## src/rtl/piece_queue.sv

```systemverilog
// Random-piece consumer: requests values from the 3-bit LFSR, maps them to
// tetromino IDs and keeps a shift FIFO of upcoming pieces for spawn and preview.
module piece_queue #(
  parameter int DEPTH = 3,
  parameter int ID_W  = 3
) (
  input  logic                    clk,
  input  logic                    reset,
  output logic                    rng_req,
  input  logic [ID_W-1:0]         rng_value,
  input  logic                    hold,
  input  logic                    spawn_req,
  output logic                    spawn_ack,
  output logic [ID_W-1:0]         spawn_piece,
  output logic [DEPTH*ID_W-1:0]   preview,
  output logic [2:0]              count,
  output logic                    ready
);

  localparam logic [2:0]      DEPTH_C = 3'(DEPTH);
  localparam logic [ID_W-1:0] ONE     = ID_W'(1);

  typedef enum logic [1:0] {REQ, CAP, IDLE} state_t;

  state_t          state, state_next;
  logic [ID_W-1:0] fifo_q [DEPTH];
  logic [ID_W-1:0] fifo_d [DEPTH];
  logic [2:0]      count_d;
  logic [2:0]      wr_idx;
  logic [ID_W-1:0] cap_id;
  logic            pop, cap, room;

  assign room   = count < DEPTH_C;
  assign pop    = spawn_req && (count != 3'd0) && !hold;
  assign cap    = (state == CAP);
  // Value 0 is the LFSR's lock-up state; treat it as piece 0 rather than wrapping to 7.
  assign cap_id = (rng_value == '0) ? '0 : rng_value - ONE;
  // After a same-cycle shift the tail slot moves down by one.
  assign wr_idx = pop ? count - 3'd1 : count;
  assign count_d = count + {2'b00, cap} - {2'b00, pop};
  assign ready  = (count == DEPTH_C);

  // NOTE: every always_comb output gets a default first so no path infers a latch.
  always_comb begin
    for (int i = 0; i < DEPTH; i++) fifo_d[i] = fifo_q[i];
    if (pop) begin
      for (int i = 0; i < DEPTH - 1; i++) fifo_d[i] = fifo_q[i+1];
      fifo_d[DEPTH-1] = '0;
    end
    for (int i = 0; i < DEPTH; i++) begin
      if (cap && (3'(i) == wr_idx)) fifo_d[i] = cap_id;
    end
  end

  always_comb begin
    rng_req    = 1'b0;
    state_next = state;
    case (state)
      REQ: begin
        if (room && !hold && !reset) begin
          rng_req    = 1'b1;
          state_next = CAP;
        end else begin
          state_next = IDLE;
        end
      end
      // An issued request always completes, even under hold.
      CAP:     state_next = (count_d < DEPTH_C) ? REQ : IDLE;
      IDLE:    if (room && !hold) state_next = REQ;
      default: state_next = REQ;
    endcase
  end

  always_comb begin
    preview = '0;
    for (int i = 0; i < DEPTH; i++) preview[i*ID_W +: ID_W] = fifo_q[i];
  end

  // NOTE: state uses non-blocking assignments so all registers update from pre-edge values.
  // NOTE: the FIFO storage is reset explicitly because preview must read 0 out of reset.
  always_ff @(posedge clk) begin
    if (reset) begin
      state       <= REQ;
      count       <= 3'd0;
      spawn_ack   <= 1'b0;
      spawn_piece <= '0;
      for (int i = 0; i < DEPTH; i++) fifo_q[i] <= '0;
    end else begin
      state     <= state_next;
      count     <= count_d;
      spawn_ack <= pop;
      if (pop) spawn_piece <= fifo_q[0];
      for (int i = 0; i < DEPTH; i++) fifo_q[i] <= fifo_d[i];
    end
  end

endmodule

```

## config.mk

```make
export PLATFORM = asap7
export DESIGN_NAME = piece_queue
export DESIGN_NICKNAME = d
export VERILOG_FILES = /design/src/rtl/piece_queue.sv
export SDC_FILE = /design/constraint.sdc
export NUM_CORES = 1
export LEC_CHECK = 0
export BUFFER_PORTS_ARGS = -buffer_cell BUFx4_ASAP7_75t_R
export CAP_MARGIN = 20
export CORE_MARGIN = 2.5
export CORE_UTILIZATION = 58
export CORNER = TC
export DETAILED_ROUTE_END_ITERATION = 6
export MAX_ROUTING_LAYER = M5
export PLACE_DENSITY = 0.85
export SKIP_LAST_GASP = 1
export SLEW_MARGIN = 5
export SYNTH_ARGS = -nofsm -noshare
export SYNTH_HDL_FRONTEND = slang
export SYNTH_SLANG_ARGS = --single-unit
```

## constraint.sdc

```tcl
# times in ps, capacitances in fF
create_clock -name clk -period 485 [get_ports clk]
set_input_delay 97 -clock clk [delete_from_list [all_inputs] [get_ports clk]]
set_output_delay 97 -clock clk [all_outputs]
set_load 0.5 [all_outputs]
```

**Word-level counts from Yosys, hierarchy flattened**

Memory sizes are Yosys's and may differ from the RTL's.
Index checks and enable logic that the tools add are counted.

- Register bits after elaboration: 9
- RAM bits: 9
- Input port bits: 7
- Output and inout port bits: 18
- Memories: 1

- Add/subtract/negate cells: 4
- Magnitude comparators: 2
- Equality and inequality tests: 6
- Muxes and demuxes: 18
- Bitwise logic cells: 3
- Reduce and logical (&&, ||, !) cells: 13

Memories:

| name | words | bits a word | rd ports | clocked after memory_dff | wr ports | RTL line | text |
|---|---|---|---|---|---|---|---|
| fifo_q | 3 | 3 | 3 | 0 | 3 | 26 | `logic [ID_W-1:0] fifo_q [DEPTH];` |

Operators by type and width:

| operator | number |
|---|---|
| $mux W3 | 8 |
| $mux W9 | 1 |
| $logic_and A1 B1 Y1 | 7 |
| $logic_not A3 Y1 | 2 |
| $lt A3 B2 Y1 const B | 2 |
| $mux W2 | 3 |
| $pmux W2 S3 | 1 |
| $sub A3 B1 Y3 const B | 2 |
| $mux W1 | 5 |
| $add A3 B1 Y3 | 1 |
| $eq A1 B3 Y1 const A | 1 |
| $eq A2 B3 Y1 const A | 1 |
| $eq A3 B2 Y1 const B | 1 |
| $or A1 B1 Y1 | 3 |
| $reduce_bool A3 Y1 | 1 |
| $sub A3 B1 Y3 | 1 |
| $eq A2 B1 Y1 const B | 1 |
| $eq A2 B2 Y1 const B | 1 |
| $logic_not A1 Y1 | 2 |
| $logic_not A2 Y1 | 1 |
| $ne A2 B2 Y1 const B | 1 |

**Depth between registers and ports, before layout**

Gate-level depths: netlist (run 1).

- Depth in word-level cells: 8
- Depth in mapped cells: 10
- Depth with buffers taken out: 9

**Least setup slack after synthesis (run 1)**

Ideal clock, no wire load.

- Kind: input -> register
- From: in spawn_req
- To: reg state[1]
- Data arrival time: 339.8 ps
- Data required time: 479.3 ps
- Slack: 139.5 ps
- Stages: 9
- Path through: INVx1 -> OR3x1 -> BUFx2 -> OR2x2 -> FAx1 -> XOR2x2 -> OR2x2 -> OA211x2 -> OA21x2

- Cells in the longest elaborated chain, start to end: 6

Ends and longest elaborated chain:

| item | RTL line | text |
|---|---|---|
| start, declared | 12 | `input logic spawn_req,` |
| $logic_and A1 B1 Y1 (2 in a row) | 34 | `assign pop = spawn_req && (count != 3'd0) && !hold;` |
| $sub A3 B1 Y3 | 40 | `assign count_d = count + {2'b00, cap} - {2'b00, pop};` |
| $lt A3 B2 Y1 | 68 | `CAP: state_next = (count_d < DEPTH_C) ? REQ : IDLE;` |
| $mux W2 | 68 |  |
| $pmux W2 S3 | 58 | `case (state)` |
| end signal, assigned | 89 | `state <= state_next;` |
| end, declared | 25 | `state_t state, state_next;` |

No other way between the ends.
A chain may end at the register's enable or synchronous reset.

**Worst setup path in the final report (run 1)**

- From: reg count[1]
- To: reg state[1]

- Cells in the longest elaborated chain, start to end: 7
- Elaborated cells on any way between the ends: 13
- Those cells by class: 2 x add/sub; 2 x order compare; 1 x eq/ne; 3 x mux; 5 x reduce/logical

Ends and longest elaborated chain:

| item | RTL line | text |
|---|---|---|
| start, declared | 16 | `output logic [2:0] count,` |
| start signal, assigned | 90 | `count <= count_d;` |
| branches (longest 7 deep; another with $add A3 B1 Y3) | -- |  |

Several ways; the timed one is not identified.

==> results of run 1 <==
layout make-up:
cell class | instances | share of cell area, %
flip-flops and latches | 18 | 29.0
inverters | 22 | 5.39
repair buffers | 24 | 13.5
clock buffers | 4 | 1.85
well taps | 36 | 5.80
multi-input cells | 79 | 44.4
metal layers:
layer,share of wire (%),vias to the layer above
M1,-,448
M2,36,545
M3,47,59
M4,12,17
M5,4.8,0
M6,0,0
M7,0,-
power by group through the flow:
stage	clock, µW	combinational, µW	sequential (µW)
3_5_place_dp	0	70.6	69.3
2_1_floorplan	0	57.0	66.9
4_1_cts	24.5	70.9	67.2
3_3_place_gp	0	69.5	69.2
5_1_grt	25.8	73.8	67.9
6_report	24.5	70.1	67.2
cells in the mapped netlist (2+ instances only):
cell       n
BUFx6f     2
NAND2x1   11
AND3x1     9
OA211x2   10
OR3x1      5
AND4x1     3
NOR2x1     4
AOI21x1    3
AO21x1     8
INVx1     21
BUFx2      4
AND2x2     8
OA21x2     8
DFFHQNx1  18
OR2x2      3
flip-flops by register name, indices dropped and copies added (netlist names):
| name | count |
|---|---|
| count | 3 |
| state | 2 |
| fifo_q | 9 |
| spawn_ack | 1 |
| spawn_piece | 3 |
placed cells by master (no fill, tap or decap):
cell / Yosys / routed
NOR2x1: 4 / 4
OR3x1: 5 / 5
DFFHQNx1: 18 / 18
OA21x2: 8 / 8
NAND3x1: 1 / 1
BUFx2: 4 / 3
AOI21x1: 3 / 3
INVx2: 1 / 1
NOR3x2: 1 / 1
FAx1: 1 / 1
AND4x1: 3 / 3
AND2x2: 8 / 8
INVx1: 21 / 21
XNOR2x1: 1 / 1
NAND2x1: 11 / 11
BUFx4f: 0 / 1
OA211x2: 10 / 10
XOR2x2: 1 / 1
BUFx4: 0 / 24
OAI21x1: 1 / 1
AND3x1: 9 / 9
AND3x2: 1 / 1
OR2x2: 3 / 3
AO21x1: 8 / 8
path summary, 6_finish.rpt:
check / cells past startpoint / endpoint / slack (ps)
min reg2reg: 1 / state[0] / 61
max: 9 / state[1] / 116
max reg2reg: 9 / state[1] / 116
min: 1 / state[0] / 61
metrics by stage:
| stage | util [%] | instance area [µm²] | total power, µW | hold WS [ps] |
|---|---|---|---|---|
| global placement | 72.8 | 17.8 | 139 | 60.4 |
| detailed placement | 72.8 | 17.8 | 140 | 62.1 |
| floorplan | - | 14.9 | 124 | 58.6 |
| global route | 74.2 | 18.1 | 167 | 64.7 |
| CTS | 74.2 | 18.1 | 163 | 61.2 |
| finish | 74.2 | 18.1 | 162 | 61.1 |
worst max-delay path, stage by stage, from the launching register on:
cell      delay, ps
DFFHQNx1         86
AND3x2           43
NOR3x2           37
XNOR2x1          40
NOR2x1           20
FAx1             23
XOR2x2           43
OR2x2            21
OA211x2          25
OA21x2           20
cells by family after synthesis:
family	synth area share [%]
xor+xnor	2.26
fa+ha+maj	1.37
flops	35.3
compound gates	21.2
buf+inv	10.5
simple gates	29.3
==> results.md, run 1 <==
- Die Height: 10.1 µm
- Mapped Area: 14.9 µm²
- Via count: 1069
- Crit path kind: reg -> reg
- Internal power: 108 µW
- Post-route M2 wirelength: 103 µm
- Largest net degree at the start of global routing: 17
- Die W: 10.1 µm
- Max-cap violations: 0
- GRT busiest layer: M3
- Setup crit end kind: flip-flop
- Routed WL: 289 µm
- Top cells by area, synth: DFFHQNx1 35%, OA211x2 7.9%, NAND2x1 6.5%
- Hold Buf Count CTS: 0
- Worst min-delay path class: reg -> reg
- Mean Syn Cell Area: 0.119 µm²
- Vias per std cell: 5.84
- Fillers: 136
- Status: complete, no violations
- Initial DRT Pass Iterations: 2
- Arr. time, crit path: 408 ps
- Fin. Hold Viols: 0
- Antenna diodes: 0
- Initial Utilization: 60.9%
- Clock Skews: 4.41 ps
- Worst skew pair latency: 46 ps
- M3 wire length: 137 µm
- IO Port Bufs: 24
- Crit path from: count[1]
- Final min period: 369 ps
- CTS tree: done
- Pwr dens: 8930 nW/µm²
- WL/cell: 1.58 µm
- Sinks on the clock net: 18
- Synth cell types: 23
- Post-route setup slack: 116 ps
- H-tree depth: 1
- Clock buffer count from CTS: 3
- FF-to-FF Start: count[1]
- Clock root cell: BUFx2
- Synth Instances: 125
- Vias in the first global route: 1041
- Clock tree buffer depth: 2
- Area of the multi-input gates: 8.05 µm²
- Final period util: 76.2%
- Gpl congestion: 0.520
- Leakage power: 0.0182 µW
- WL M4: 34 µm
- Share of the yosys chip area belonging to registers: 35.3%
- Slew Viols, Final: 0
- Area Overhead vs Synth: 21.9%
- M2 usage: 6.94%
- Switching power: 54.2 µW
- Die area: 101 µm²
- Post-CTS setup buffer count: 0
- Area leader, netlist: DFFHQNx1
- Global-route wire length before repair: 466 µm
- Final cell count without fillers: 183
- Worst-path fanout max: 16
- Logic pwr share: 43.3%
- Sequential cell fraction of total power: 41.5%
- Slew headroom: 69.3%
- Register area: 5.25 µm²
- Clock power frac: 15.1%
- Final net count: 156
- Syn_nets: 133
- Seq cells post-synth: 18
- YS warnings: 2
- Synth top area share: 35.3%
- DP Cell Count: 179
- # resized after CTS: 0
- M4 global-route usage: 2.04%
- Core Footprint: 24.4 µm²
- Top FF cell, synth: DFFHQNx1
- Gr usage total: 4.58%
- 1st-iter DRT viols: 40
- # DRC: 0
- Layout cell share with drive strength beyond 1: 41.5%
- Worst Tran Pin Value: 98.2 ps
- DPL Wire Length: 240 µm
- Dpl ws: 81.3 ps
- CP startpoint kind: flip-flop
- Switching part of the total: 33.5%
- Peak Freq: 2710 MHz
- M3 Track Usage GR: 7.01%
- I/O pins: 25
- GRT Residual Overflow: 0
- HP Start: state[0]
- CTS clk-pin slew, worst paths: 34 ps
- Share of flip-flops with an asynchronous set or reset: 0%
- Req. time, crit path: 524 ps
- Antenna Nets Post-Route: 0
- Peak supply drop: 5150 µV
- Unrepaired setup endpoints after global routing: false
- Setup TNS: 0 ps
- Setup violators final: 0
- Site Rows: 18
No activity file was read; power rests on OpenSTA's default activity.
==> inputs of run 2 (changes only) <==
--- a/config.mk
+++ b/config.mk
@@ -7,12 +7,13 @@
 export LEC_CHECK = 0
 export BUFFER_PORTS_ARGS = -buffer_cell BUFx4_ASAP7_75t_R
 export CAP_MARGIN = 20
+export CORE_ASPECT_RATIO = 0.6
 export CORE_MARGIN = 2.5
-export CORE_UTILIZATION = 58
+export CORE_UTILIZATION = 49
 export CORNER = TC
 export DETAILED_ROUTE_END_ITERATION = 6
 export MAX_ROUTING_LAYER = M5
-export PLACE_DENSITY = 0.85
+export PLACE_DENSITY = 0.77
 export SKIP_LAST_GASP = 1
 export SLEW_MARGIN = 5
 export SYNTH_ARGS = -nofsm -noshare
==> constraint.sdc (replaced) <==
# times in ps, capacitances in fF
create_clock -name clk -period 321 [get_ports clk]
set_input_delay 64.2 -clock clk [delete_from_list [all_inputs] [get_ports clk]]
set_output_delay 64.2 -clock clk [all_outputs]
set_load 0.5 [all_outputs]
==> run 2 against run 1 <==
Net effect:
- clock power up 49%
- final area up 4.0%
- sequential power up 44%
- via count up 3.9%
- utilization down 7.9 points
- combinational power up 80%
- largest power group unchanged
- highest routed layer unchanged
==> results.md, run 2 (synthesized netlist as in run 1, its figures left out) <==
- Layout cell share with drive strength beyond 1: 45.5%
- R2R setup slack: 18 ps
- H-tree depth: 1
- Post-route M2 wirelength: 127 µm
- Vias per std cell: 5.97
- Peak Freq: 3300 MHz
- Die area: 112 µm²
- Status: complete, no violations
- Area Overhead vs Synth: 26.8%
- M3 wire length: 142 µm
- DPL Wire Length: 274 µm
- FF-to-FF Start: count[0]
- GRT Residual Overflow: 0
- Final net count: 165
- CP cell instances: AND3x4, NOR3x2, XNOR2x1, NOR2x1, FAx1, XOR2x2, OR2x2, OA211x2, OA21x2
- CTS tree: done
- Clock Skews: 3.73 ps
- Sinks on the clock net: 18
- Req. time, crit path: 366 ps
- Worst-path fanout max: 2
- Global-route wire length before repair: 519 µm
- Fillers: 162
- Leakage power: 0.0197 µW
- Top routing layer in use: M5
- CP startpoint kind: flip-flop
- Clock buffer count from CTS: 3
- Gr usage total: 4.71%
- Worst stage delay on the critical path: 63 ps
- Clock root cell: BUFx2
- Die W: 12.1 µm
- Antenna Nets Post-Route: 0
- Max-cap violations: 0
- Register area: 5.26 µm²
- Pwr dens: 13700 nW/µm²
- Initial DRT Pass Iterations: 2
- Slew Viols, Final: 0
- Final cell count without fillers: 186
- Setup violators final: 0
- Regs by FF count: fifo_q x9, count x3, spawn_piece x3
- Initial Utilization: 52.3%
- Routed WL: 324 µm
- IO Port Bufs: 24
- Antenna diodes: 0
- Worst setup path endpoint: state[1]
- WL M4: 40 µm
- Crit path kind: reg -> reg
- # DRC: 0
- Post-CTS setup buffer count: 0
- # resized after CTS: 0
- Clock tree buffer depth: 2
- DP Cell Count: 182
- Area of the multi-input gates: 8.15 µm²
- Most frequent cells in the layout: 24 x BUFx4, 21 x INVx1, 17 x DFFHQNx1
- Peak supply drop: 3430 µV
- Worst min-delay path class: in -> reg
- Final min period: 303 ps
- Largest Register: fifo_q
- HP Start: reset
- Number of flip-flops in the largest register: 9
- Setup TNS: 0 ps
- WL/cell: 1.74 µm
- Largest net degree at the start of global routing: 16
- Worst Tran Pin Value: 42.2 ps
- 1st-iter DRT viols: 38
- Worst R2R End: state[1]
- Die Height: 9.27 µm
- Gpl congestion: 0.547
- Slew headroom: 86.8%
- Via count: 1111
- Worst skew pair latency: 46 ps
- Final period util: 94.4%
- Unrepaired setup endpoints after global routing: false
- WHS: 35.5 ps
- Hold Buf Count CTS: 0
- Fin. Hold Viols: 0
- Core Util, Final: 66.3%
- Site Rows: 15
- Crit-path slowest cell: DFFHQNx1
- CTS clk-pin slew, worst paths: 33 ps
- Core Footprint: 28.4 µm²
- Crit path from: count[0]
- Worst Reg-to-Reg Cells: 9
- I/O pins: 25
- Arr. time, crit path: 348 ps
- Commonest non-fill, non-tap cell in the layout: BUFx4
- Vias in the first global route: 1035
- Setup crit end kind: flip-flop
## run 2: changes by cell type in the layout (fill, tap and decap cells not counted)
cell,before,now
DFFHQNx1,18,17
AND3x4,0,1
AND3x2,1,0
BUFx3,0,9
DFFHQNx2,0,1
## run 2: stage by stage
stage	power, µW	setup slack [ps]	cell area [µm²]
global route	268	6.54	18.8
floorplan	191	-11.9	15.0
detailed placement	227	-4.18	18.5
global placement	224	1.51	18.5
CTS	260	16.9	18.8
finish	259	17.8	18.8
## run 2: worst min path at each step
stage	to	slack [ps]	cells past startpoint
4_1_cts	fifo_q[0][7]	35	2
3_5_place_dp	state[0]	63	1
3_3_place_gp	state[0]	61	1
5_1_grt	fifo_q[0][7]	34	2
6_report	fifo_q[0][6]	35	2
2_1_floorplan	state[0]	59	1
## run 2: critical path: cells and delay by family, from the launching register on
family,cells,cell delay (ps)
and+or+nand+nor,4,96
DFF,1,63
xor gates and xnor gates,2,60
AOI/OAI and AO/OA,2,55
adders and majority gates,1,28
## run 2: area by class of cell
class	instances	area share (%)
clock buffer	4	1.78
inverter	22	5.19
multi-input combinational	79	43.3
sequential	18	27.9
tap	30	4.64
timing repair buffer	33	17.2
## run 2: power breakdown
part	internal, µW	total [µW]	switching [µW]
Sequential	89.3	96.5	7.17
Combinational	69.0	126	56.7
Clock	15.3	36.6	21.3
Total	174	259	85.2
## run 2: metal layers
layer  track usage [%]  up-vias
M1                   -      467
M2                7.63      569
M3                6.68       58
M4                2.03       17
M5                1.34        0
M6                   -        0
M7                   -        -
==> inputs of run 3 (changes only) <==
--- a/config.mk
+++ b/config.mk
@@ -5,14 +5,13 @@
 export SDC_FILE = /design/constraint.sdc
 export NUM_CORES = 1
 export LEC_CHECK = 0
-export BUFFER_PORTS_ARGS = -buffer_cell BUFx4_ASAP7_75t_R
+export BUFFER_PORTS_ARGS = -buffer_cell BUFx2_ASAP7_75t_R
 export CAP_MARGIN = 20
 export CORE_ASPECT_RATIO = 0.6
 export CORE_MARGIN = 2.5
 export CORE_UTILIZATION = 49
 export CORNER = TC
 export DETAILED_ROUTE_END_ITERATION = 6
-export MAX_ROUTING_LAYER = M5
 export PLACE_DENSITY = 0.77
 export SKIP_LAST_GASP = 1
 export SLEW_MARGIN = 5
==> run 3 against run 2 <==
Net effect:
- global-route usage fell by 1.2 points
- non-clock buffer count fell by 1
- highest routed layer unchanged
- first-iteration DRC count down 11%
- die area is the same
- critical path depth is the same
- sequential cell count stayed put
==> results.md, run 3 (synthesized netlist as in run 1, its figures left out) <==
- Setup TNS: 0 ps
- Largest Register: fifo_q
- Dpl ws: -2.03 ps
- Area Overhead vs Synth: 21.5%
- FF-to-FF Start: count[0]
- HP Start: reset
- Post-route setup slack: 16.7 ps
- Clock buffer count from CTS: 3
- Leakage power: 0.0177 µW
- Register area: 5.26 µm²
- Largest net degree at the start of global routing: 16
- GRT busiest layer: M2
- Sinks on the clock net: 18
- Peak Freq: 3290 MHz
- Area of the multi-input gates: 8.15 µm²
- M3 Track Usage GR: 6.52%
- Core Util, Final: 63.5%
- Req. time, crit path: 367 ps
- Pwr dens: 13900 nW/µm²
- Worst Reg-to-Reg Cells: 9
- Hold Buf Count CTS: 0
- Routed WL: 321 µm
- Die W: 12.1 µm
- Vias in the first global route: 1062
- Core Footprint: 28.4 µm²
- Commonest non-fill, non-tap cell in the layout: BUFx2
- CP startpoint kind: flip-flop
- Gr usage total: 3.55%
- Status: complete, no violations
- Final period util: 94.8%
- Arr. time, crit path: 351 ps
- H-tree depth: 1
- # resized after CTS: 0
- Antenna Nets Post-Route: 0
- I/O pins: 25
- GRT Residual Overflow: 0
- Die Height: 9.27 µm
- Setup violators final: 0
- Worst Tran Pin Value: 45.9 ps
- Unrepaired setup endpoints after global routing: false
- Gpl congestion: 0.499
- Most frequent cells in the layout: 27 x BUFx2, 21 x INVx1, 17 x DFFHQNx1
- Final min period: 304 ps
- M2 usage: 7.75%
- Post-CTS setup buffer count: 0
- Worst-path fanout max: 2
- Clock root cell: BUFx2
- M4 global-route usage: 1.93%
- Initial Utilization: 52.3%
- Peak supply drop: 2770 µV
- Clock tree buffer depth: 2
- Regs by FF count: fifo_q x9, count x3, spawn_piece x3
- # DRC: 0
- DPL Wire Length: 265 µm
- R2R setup slack: 17 ps
- DP Cell Count: 181
- Hold path depth: 2
- Clock Skews: 3.23 ps
- WL/cell: 1.74 µm
- Global-route wire length before repair: 520 µm
- Max-cap violations: 0
- Final cell count without fillers: 185
- Fin. Hold Viols: 0
- CTS tree: done
- Site Rows: 15
- IO Port Bufs: 24
- Vias per std cell: 6.19
- Setup crit end kind: flip-flop
- WHS: 35.7 ps
- Initial DRT Pass Iterations: 2
- Slew headroom: 85.7%
- Number of flip-flops in the largest register: 9
- Via count: 1146
- Die area: 112 µm²
- Worst min-delay path class: in -> reg
- CTS clk-pin slew, worst paths: 32 ps
- Final net count: 164
- Worst skew pair latency: 46 ps
- Antenna diodes: 0
- Layout cell share with drive strength beyond 1: 45.2%
- Crit path kind: reg -> reg
- Fillers: 167
- 1st-iter DRT viols: 34
- Worst R2R End: state[1]
- Slew Viols, Final: 0
- WHS Endpoint: fifo_q[0][7]
==> run 3: area by class of cell <==
type / count / share of cell area, %
multi-input cells: 79 / 45.2
flip-flops and latches: 18 / 29.2
repair buffers: 32 / 13.6
inverters: 22 / 5.41
well taps: 30 / 4.85
clock buffers: 4 / 1.86
==> run 3: worst max path at each step <==
stage,from,end,slack [ps],cells past startpoint
finish,count[0],state[1],17,9
global route,count[0],state[1],11,9
CTS,count[0],state[1],17,9
detailed placement,spawn_req,state[1],-2,10
global placement,spawn_req,state[1],4,10
floorplan,count[1],state[1],-12,9
==> run 3: stage by stage <==
step | power [µW] | instance area [µm²]
2_1_floorplan | 191 | 15.0
3_3_place_gp | 216 | 17.7
6_report | 251 | 18.1
3_5_place_dp | 218 | 17.7
5_1_grt | 260 | 18.1
4_1_cts | 252 | 18.1
==> run 3: critical path, stage by stage (launching register included) <==
cell	delay, ps
DFFHQNx1	63
AND3x4	37
NOR3x2	16
XNOR2x1	26
NOR2x1	19
FAx1	28
XOR2x2	34
OR2x2	25
OA211x2	31
OA21x2	24
==> run 3: routing by layer <==
metal | share of wire, % | up-vias | wire (µm)
M1 | - | 465 | -
M2 | 38 | 586 | 123
M3 | 45 | 76 | 145
M4 | 13 | 19 | 41
M5 | 3.4 | 0 | 11
M6 | 0 | 0 | 0
M7 | 0 | - | 0
==> run 3: power breakdown <==
group | total [µW] | switching, µW | internal, µW
combinational | 118 | 56.9 | 61.1
clock | 37.0 | 21.6 | 15.3
sequential | 96.4 | 7.14 | 89.3
